[src/rtl/block_cmd_gen.sv]
// block_cmd_gen: turns raw player buttons and a gravity timer into
// single-cycle, mutually exclusive move commands (drop/left/right/ro)
// for the block position register. Everything restarts on err.
module block_cmd_gen #(
    parameter int unsigned GRAVITY_DIV  = 25_000_000,
    parameter int unsigned SOFT_DIV     = 2_500_000,
    parameter int unsigned REPEAT_DELAY = 10_000_000,
    parameter int unsigned REPEAT_RATE  = 3_000_000
) (
    input  logic clk,
    input  logic err,
    input  logic enable,
    input  logic btn_left,
    input  logic btn_right,
    input  logic btn_rot,
    input  logic btn_down,
    output logic drop,
    output logic left,
    output logic right,
    output logic ro
);

    // Button bit positions inside the synchroniser vectors
    localparam int B_LEFT  = 0;
    localparam int B_RIGHT = 1;
    localparam int B_ROT   = 2;
    localparam int B_DOWN  = 3;

    // Terminal counts; counters run 0..N-1
    localparam logic [31:0] G_LAST     = GRAVITY_DIV - 1;
    localparam logic [31:0] S_LAST     = SOFT_DIV - 1;
    localparam logic [31:0] REP_LAST   = REPEAT_DELAY - 1;
    localparam logic [31:0] REP_RELOAD = REPEAT_DELAY - REPEAT_RATE;

    logic [3:0]  btn_raw;
    logic [3:0]  s1_q, s1_d;
    logic [3:0]  s2_q, s2_d;
    logic [3:0]  s3_q, s3_d;
    logic [3:0]  press;

    logic [31:0] gcnt_q, gcnt_d;
    logic [31:0] lcnt_q, lcnt_d;
    logic [31:0] rcnt_q, rcnt_d;
    logic [31:0] period_last;
    logic        gfire;
    logic        lreq;
    logic        rreq;

    // Pending flags and registered outputs, ordered {drop, left, right, rot}
    logic [3:0]  pend_q, pend_d;
    logic [3:0]  cmd_q, cmd_d;
    logic [3:0]  req;
    logic [3:0]  grant;

    assign btn_raw = {btn_down, btn_rot, btn_right, btn_left};

    assign drop  = cmd_q[3];
    assign left  = cmd_q[2];
    assign right = cmd_q[1];
    assign ro    = cmd_q[0];

    // One hold-counter step for a horizontal direction: returns {request, next count}.
    // A press restarts the count; reaching the delay reloads so later repeats
    // come every REPEAT_RATE cycles; releasing clears.
    function automatic logic [32:0] repeat_step(input logic pressed,
                                                input logic held,
                                                input logic [31:0] cnt);
        logic        r;
        logic [31:0] n;
        r = 1'b0;
        n = 32'd0;
        if (pressed) begin
            r = 1'b1;
            n = 32'd0;
        end else if (held) begin
            if (cnt == REP_LAST) begin
                r = 1'b1;
                n = REP_RELOAD;
            end else begin
                n = cnt + 32'd1;
            end
        end
        return {r, n};
    endfunction

    // Two-flop synchroniser plus history flop; keeps tracking while paused
    always_comb begin
        s1_d  = btn_raw;
        s2_d  = s1_q;
        s3_d  = s2_q;
        press = s2_q & ~s3_q;
    end

    // Gravity timer and horizontal auto-repeat counters; all hold while paused
    always_comb begin
        gcnt_d      = gcnt_q;
        lcnt_d      = lcnt_q;
        rcnt_d      = rcnt_q;
        gfire       = 1'b0;
        lreq        = 1'b0;
        rreq        = 1'b0;
        period_last = s2_q[B_DOWN] ? S_LAST : G_LAST;
        if (enable) begin
            // >= so that switching to soft drop with a large count fires at once
            if (gcnt_q >= period_last) begin
                gfire  = 1'b1;
                gcnt_d = 32'd0;
            end else begin
                gcnt_d = gcnt_q + 32'd1;
            end
            {lreq, lcnt_d} = repeat_step(press[B_LEFT], s2_q[B_LEFT], lcnt_q);
            {rreq, rcnt_d} = repeat_step(press[B_RIGHT], s2_q[B_RIGHT], rcnt_q);
        end
    end

    // Fixed-priority arbiter: issue one pending command, merge new requests
    always_comb begin
        req   = {gfire, lreq, rreq, press[B_ROT]};
        grant = 4'b0000;
        if (pend_q[3]) begin
            grant = 4'b1000;
        end else if (pend_q[2]) begin
            grant = 4'b0100;
        end else if (pend_q[1]) begin
            grant = 4'b0010;
        end else if (pend_q[0]) begin
            grant = 4'b0001;
        end
        if (enable) begin
            // A request landing on the flag being issued re-arms it for later
            pend_d = (pend_q & ~grant) | req;
            cmd_d  = grant;
        end else begin
            pend_d = 4'b0000;
            cmd_d  = 4'b0000;
        end
    end

    // State registers; err restarts every flop
    always_ff @(posedge clk) begin
        if (err) begin
            s1_q   <= 4'b0000;
            s2_q   <= 4'b0000;
            s3_q   <= 4'b0000;
            gcnt_q <= 32'd0;
            lcnt_q <= 32'd0;
            rcnt_q <= 32'd0;
            pend_q <= 4'b0000;
            cmd_q  <= 4'b0000;
        end else begin
            s1_q   <= s1_d;
            s2_q   <= s2_d;
            s3_q   <= s3_d;
            gcnt_q <= gcnt_d;
            lcnt_q <= lcnt_d;
            rcnt_q <= rcnt_d;
            pend_q <= pend_d;
            cmd_q  <= cmd_d;
        end
    end

endmodule

[config.mk]
export PLATFORM = asap7
export DESIGN_NAME = block_cmd_gen
export DESIGN_NICKNAME = d
export VERILOG_FILES = /design/src/rtl/block_cmd_gen.sv
export SDC_FILE = /design/constraint.sdc
export NUM_CORES = 1
export LEC_CHECK = 0
export ABC_AREA = 1
export ABC_CLOCK_PERIOD_IN_PS = 300
export CORE_UTILIZATION = 33
export CORNER = TC
export CTS_BUF_LIST = BUFx8_ASAP7_75t_R
export CTS_CLUSTER_DIAMETER = 25
export DETAILED_ROUTE_END_ITERATION = 7
export DONT_BUFFER_PORTS = 1
export PLACE_DENSITY_LB_ADDON = 0.05
export SLEW_MARGIN = 30
export SYNTH_ARGS = -nofsm -noshare
export SYNTH_HDL_FRONTEND = slang
export SYNTH_SLANG_ARGS = --single-unit
[constraint.sdc]
# times in ps, capacitances in fF
create_clock -name clk -period 300 [get_ports clk]
set_input_delay 30 -clock clk [delete_from_list [all_inputs] [get_ports clk]]
set_output_delay 30 -clock clk [all_outputs]
set_load 5 [all_outputs]
==> qor.csv, run 1 <==
stage,metric,value,unit
synthesis,syn_nets,820,
synthesis,flops_latches_synth,108,
setup_path,critical_path.endpoint,gcnt_q[10],
layout,postLayoutCoreUtil,0.371,
setup_path,critPathArrivalTime,332,ps
timing,finalSetupTns,0,ps
global_route,grt_pass1_wl,3230,um
global_route,grt_pass1_vias,6225,
global_route,grt_start_max_net_pins,21,
synthesis,number_of_warnings_issued_by_yosys,1,
clock_tree,cts_max_path_buffers,2,
synthesis,netlist.top_cell.by_area,DFFHQNx1_ASAP7_75t_R,
timing,maxSlewViolCount,0,
synthesis,synth_area,98.4,um^2
timing,finalWorstSetupSlack,16.9,ps
setup_path,timing.critical_path.slowest_cell_delay,63,ps
detailed_routing,viasPerCell,6.52,
setup_path,worstRegToRegCells,9,
synthesis,synth_top_cells_by_count,"128 x INVx1_ASAP7_75t_R, 123 x NOR2x1_ASAP7_75t_R, 108 x DFFHQNx1_ASAP7_75t_R",
timing,max_freq,3.53,GHz
clock_tree,insertion_delay_of_the_later_clocked_pin_in_the_worst_skew_pair,59,ps
clock_tree,h-tree-depth,3,
timing,unrepaired_setup_endpoints_after_global_routing,false,
placement,post_dp_cell_area,105,um^2
global_route,grt_overflow_total,0,
synthesis,synthTopCellsByArea,"DFFHQNx1_ASAP7_75t_R 32%, NOR2x1_ASAP7_75t_R 11%, NAND2x1_ASAP7_75t_R 6.8%",
setup_path,cp.buffers_inverters,2,
synthesis,async_s_r_ff_share_synth,0,
floorplan,design.portCount,11,
global_route,gr-usage-m2,0.174,
detailed_routing,routedWlPerCell,2.02,um
setup_path,regToRegEndpoint,gcnt_q[10],
power_and_ir_drop,powerDensity,7040,mW/mm^2
floorplan,start_util,0.336,
setup_path,critPathSlowestCell,DFFHQNx1_ASAP7_75t_R,
setup_path,worst_path_most_repeated_cell,AOI21x1_ASAP7_75t_R,
min_path,holdCritPathClass,in -> reg,
synthesis,leading_cell_type_by_number_of_instances_after_synthesis,INVx1_ASAP7_75t_R,
synthesis,netlist-cell-type-count,39,
power_and_ir_drop,power.ir.vdd_worst,0.00350,V
layout,num_antenna_cells,0,
placement,port_buffers,0,
detailed_routing,route.antenna.remaining_nets,0,
setup_path,crit_cells,9,
clock_tree,clk_transition_reported_paths,24,ps
layout,syn_to_final_growth,10.6,%
timing,timing.final.crit_period,283,ps
setup_path,worstSetupEndpointType,flop,
setup_path,worst-setup-path-type,reg -> reg,
timing,hold_violations,0,
timing,setup_viol_count_final,0,
detailed_routing,post-route-drc-count,0,
setup_path,critPathLaunchType,flop,
setup_path,crit-reg2reg-launch,s2_q[3],
detailed_routing,drt_iter0_drc,93,
placement,gp_routability_congestion,0.540,
placement,place.detailed.instances,971,
floorplan,floorplan.die_area,371,um^2
synthesis,ys_seq_area_frac,0.320,
layout,drive_above_1_share,0.212,
floorplan,floorplan.die.height,19.3,um
timing,worstMarginPinSlew,105,ps
synthesis,post_synth_inst_count,813,
setup_path,setup.reg_to_reg.worst_slack,17,ps
placement,post-place-ws,14.4,ps
clock_tree,tritoncts,built,
floorplan,floorplan.die.width,19.3,um
timing,min_period_over_period,0.944,
clock_tree,clock_tree.root_cell,BUFx8_ASAP7_75t_R,
detailed_routing,dr.pass1.iters,4,
timing,worst_clock_skew_on_the_final_layout,4.98,ps
setup_path,critical_path_launch_point,s2_q[3],
clock_tree,number_of_sinks_driven_by_the_clock_tree,108,
synthesis,post_synth.cell_area_avg,0.121,um^2
global_route,use_m3,0.137,
run,cap_violations,0,
detailed_routing,totalWireLength,2020,um
setup_path,crit_required,349,ps
clock_tree,cts-buffers-inserted,9,
layout,final_area,109,um^2
run_status,status,"complete, no violations",
layout,final_nets,878,
clock_tree,post_cts_setup_repair_bufs,0,
placement,detailedPlacementHpwl,1520,um
global_route,grt_use_m4,0.0148,
synthesis,synthFlopType,DFFHQNx1_ASAP7_75t_R,
setup_path,path_cells,BUFx6f > OA21x2 > AND2x2 > NAND3x1 > AOI21x1 > AOI21x1 > OAI21x1 > BUFx10 > NOR2x1,
layout,final_cell_count_no_fill,1002,
detailed_routing,vias,6535,
power_and_ir_drop,power.leakage,0.0965,uW
timing,max-slew-margin-rel,0.672,
global_route,globalRouteTotalUtil,0.0695,
floorplan,num_rows,63,
global_route,gr-max-usage-layer,M2,
synthesis,synth_top_cell_area_share,0.320,
setup_path,worst-path-max-fanout,19,
setup_path,critPathTopFamily,compound AO/OA/AOI/OAI gates,
floorplan,core_region_area,293,um^2
how the worst min path moves through the flow:
stage / startpoint / to / depth (start not counted)
CTS: enable / pend_q[1] / 3
finish: enable / rcnt_q[3] / 2
floorplan: err / s3_q[1] / 1
global route: btn_rot / s1_q[2] / 3
detailed placement: err / s2_q[2] / 1
global placement: err / s2_q[2] / 1
worst reg2reg max path, stage delays in order, from the launching register on:
cell and delay (ps):
DFFHQNx1_ASAP7_75t_R 63, BUFx6f_ASAP7_75t_R 32, OA21x2_ASAP7_75t_R 36, AND2x2_ASAP7_75t_R 23, NAND3x1_ASAP7_75t_R 13, AOI21x1_ASAP7_75t_R 17, AOI21x1_ASAP7_75t_R 18, OAI21x1_ASAP7_75t_R 15
BUFx10_ASAP7_75t_R 37, NOR2x1_ASAP7_75t_R 21
cells in the final DEF (no fill, tap or decap), types with 2 or more instances in the layout:
cell,count
INVx1_ASAP7_75t_R,128
NOR2x1_ASAP7_75t_R,123
DFFHQNx1_ASAP7_75t_R,108
NAND2x1_ASAP7_75t_R,77
AND3x1_ASAP7_75t_R,55
OAI21x1_ASAP7_75t_R,48
AND2x2_ASAP7_75t_R,47
BUFx3_ASAP7_75t_R,42
NAND3x1_ASAP7_75t_R,31
AOI21x1_ASAP7_75t_R,28
XOR2x2_ASAP7_75t_R,24
NOR3x1_ASAP7_75t_R,23
AO21x1_ASAP7_75t_R,20
BUFx2_ASAP7_75t_R,15
OR3x1_ASAP7_75t_R,14
AND4x1_ASAP7_75t_R,13
OA21x2_ASAP7_75t_R,12
BUFx8_ASAP7_75t_R,9
OAI22x1_ASAP7_75t_R,5
AOI211x1_ASAP7_75t_R,5
NOR2x2_ASAP7_75t_R,5
INVx2_ASAP7_75t_R,4
OR2x2_ASAP7_75t_R,4
AO32x1_ASAP7_75t_R,4
BUFx6f_ASAP7_75t_R,4
XNOR2x2_ASAP7_75t_R,3
OA211x2_ASAP7_75t_R,3
OR4x1_ASAP7_75t_R,3
AND2x4_ASAP7_75t_R,2
NOR3x2_ASAP7_75t_R,2
INVx5_ASAP7_75t_R,2
cells by family (layout without fill, tap and decap cells):
logic type      count (synthesis)  after routing  share of synthesized area
flops                         108            108                      0.320
xor+xnor                       28             28                     0.0458
simple gates                  403            403                      0.410
compound gates                127            127                      0.148
buf+inv                       147            210                     0.0760
area by class of cell:
cell class / instances / area, um^2
multi-input combinational: 558 / 59.4
timing repair buffer: 62 / 5.55
sequential: 108 / 31.5
fill: 1449 / 184
clock inverter: 7 / 1.20
tap: 126 / 3.67
inverter: 132 / 5.86
clock buffer: 9 / 1.57
stage by stage:
step / hold WS [ps] / total power [uW]
after floorplan: 33.2 / 478
after detailed placement: 27.3 / 481
after global routing: 1.19 / 789
final: 4.83 / 766
after CTS: 1.04 / 774
after global placement: 27.0 / 481
power breakdown:
group	leakage [uW]	switching, uW	total, uW	internal [uW]
sequential	0.0237	2.49	430	427
clock	0.00322	177	297	120
combinational	0.0696	23.6	39.1	15.4
routing by layer:
layer,routed length [um],vias up
M4,82,9
M6,0,0
M5,18,0
M7,0,-
M2,945,3636
M1,-,2721
M3,977,169
sequential cells by signal, summed over array words and instances (netlist names):
register  cells
s2_q          4
rcnt_q       32
gcnt_q       25
lcnt_q       32
pend_q        4
cmd_q         4
s1_q          4
s3_q          3
timing repair:
action	in CTS	in global routing
gates resized for setup	0	1
endpoints found under the setup margin	0	1
hold buffers	15	0
endpoints found under the hold margin	33	0
Note: power is estimated with default switching activity, not from simulation.
==> run 2, diff against run 1 <==
ABC_CLOCK_PERIOD_IN_PS = 230   (was 300)
GPL_TIMING_DRIVEN = 0   (was not set)
clock period = 230 ps   (was 300 ps; I/O delays follow)
==> qor.csv, run 2 (synthesis gave the netlist of run 1 again) <==
stage,metric,value,unit
run_status,status,"complete, but fails checks",
run_status,violations,setup timing,
floorplan,design.portCount,11,
layout,footprint_of_the_flip_flops_and_latches,31.5,um^2
floorplan,floorplan.die.width,19.3,um
floorplan,core_region_area,293,um^2
setup_path,critPathSlowestCell,DFFHQNx1_ASAP7_75t_R,
layout,postLayoutCoreUtil,0.409,
detailed_routing,dr.pass1.iters,4,
timing,max-slew-margin-rel,0.741,
floorplan,num_rows,63,
detailed_routing,viasPerCell,6.41,
clock_tree,clk_transition_reported_paths,24,ps
detailed_routing,route.antenna.remaining_nets,0,
setup_path,worstSetupEndpointType,flop,
layout,num_antenna_cells,0,
setup_path,crit_cells,9,
global_route,globalRouteTotalUtil,0.0743,
clock_tree,h-tree-depth,3,
detailed_routing,routedWlPerCell,2.04,um
global_route,grt_pass1_vias,6529,
detailed_routing,totalWireLength,2170,um
timing,min_period_over_period,1.26,
min_path,holdCritPathClass,in -> reg,
layout,nFillCells,1488,
layout,reg_top3,"lcnt_q (32), rcnt_q (32), gcnt_q (25)",
power_and_ir_drop,design_power_total,986,uW
setup_path,critPathTopFamily,compound AO/OA/AOI/OAI gates,
setup_path,path_cells,BUFx6f > OA21x2 > AND2x2 > NAND3x1 > AOI21x1 > AOI21x1 > OAI21x1 > BUFx6f > NOR2x1,
timing,timing.final.crit_period,291,ps
setup_path,worst-path-max-fanout,10,
power_and_ir_drop,power.ir.vdd_worst,0.00464,V
timing,unrepaired_setup_endpoints_after_global_routing,true,
timing,finalSetupTns,-2845,ps
setup_path,critPathLaunchType,flop,
clock_tree,clock_tree.root_cell,BUFx8_ASAP7_75t_R,
timing,finalWorstSetupSlack,-60.6,ps
layout,mostFrequentLayoutCells,"110 x INVx1_ASAP7_75t_R, 105 x NOR2x1_ASAP7_75t_R, 105 x DFFHQNx1_ASAP7_75t_R",
detailed_routing,post-route-drc-count,0,
layout,drive_above_1_share,0.342,
layout,final_common_cell,INVx1_ASAP7_75t_R,
timing,worstMarginPinSlew,82.8,ps
power_and_ir_drop,power.leakage,0.117,uW
floorplan,start_util,0.336,
placement,detailedPlacementHpwl,1550,um
clock_tree,tritoncts,built,
clock_tree,cts-buffers-inserted,9,
timing,hold_violations,0,
setup_path,cp.buffers_inverters,2,
setup_path,worstRegToRegCells,9,
timing,setup_viol_count_final,86,
run,cap_violations,0,
clock_tree,cts_max_path_buffers,2,
setup_path,critPathArrivalTime,336,ps
placement,place.detailed.instances,939,
timing,worst_clock_skew_on_the_final_layout,5.64,ps
layout,syn_to_final_growth,21.7,%
clock_tree,number_of_sinks_driven_by_the_clock_tree,108,
floorplan,floorplan.die.height,19.3,um
layout,final_nets,943,
placement,gp_routability_congestion,0.552,
floorplan,floorplan.die_area,371,um^2
timing,final.hold.worst_slack,1.23,ps
setup_path,crit_required,276,ps
detailed_routing,drt_iter0_drc,57,
timing,max_freq,3.44,GHz
layout,area_of_the_multi_input_gates,63.9,um^2
power_and_ir_drop,powerDensity,8230,mW/mm^2
timing,maxSlewViolCount,0,
setup_path,timing.critical_path.slowest_cell_delay,65,ps
min_path,hold_path_depth,3,
global_route,grt_start_max_net_pins,19,
detailed_routing,vias,6839,
clock_tree,insertion_delay_of_the_later_clocked_pin_in_the_worst_skew_pair,60,ps
placement,port_buffers,0,
global_route,grt_pass1_wl,3390,um
global_route,grt_overflow_total,0,
layout,final_cell_count_no_fill,1067,
setup_path,worst-setup-path-type,reg -> reg,
run 2: cell types whose count changed in the layout (fill, tap and decap cells not counted), sizes merged:
cell / before / now
CKINVDC: 2 / 1
INV: 137 / 138
BUF: 71 / 136
run 2: power by group:
part | internal [uW] | switching (uW)
Clock | 149 | 212
Combinational | 25.3 | 37.5
Sequential | 558 | 3.75
run 2: area by class of cell:
class,instances,area share
multi-input combinational,558,0.534
sequential,108,0.263
timing repair buffer,112,0.0863
inverter,132,0.0519
tap,126,0.0307
buffer,15,0.0141
clock buffer,9,0.0132
clock inverter,7,0.00682
run 2: worst paths after layout:
kind                     to  startpoint  slack, ps
hold reg to reg     s2_q[3]     s1_q[3]         49
hold / removal      s3_q[1]         err          1
setup / recovery  gcnt_q[9]     s2_q[3]        -61
setup reg to reg  gcnt_q[9]     s2_q[3]        -61
run 2: worst reg2reg max path, delay by kind of cell, from the launching register on:
family	cells	stage delay [ps]
AO/OA/AOI/OAI	4	92
buffers and inverters	2	70
flip-flops	1	65
AND/OR/NAND/NOR	3	50
run 2: per-layer routing:
metal | vias to the layer above | track usage | routed length [um]
M2 | 3809 | 0.173 | 965
M7 | - | 0 | 0
M1 | 2841 | - | -
M3 | 168 | 0.156 | 1100
M4 | 21 | 0.0147 | 72
M6 | 0 | 0 | 0
M5 | 0 | 0.0160 | 31
run 2: stage by stage:
step           worst slack, ps  cell area (um^2)
2_1_floorplan            -42.4               101
3_3_place_gp             -74.6               104
3_5_place_dp             -73.0               104
4_1_cts                  -61.8               117
5_1_grt                  -76.7               120
6_report                 -60.6               120
run 2: repair_timing:
item	CTS	global route
resized for setup	44	24
endpoints found under the setup margin	88	88
hold buffers	15	0
gates cloned	3	0
hold endpoints to repair	19	0
pin swaps	68	34
setup buffers	78	19
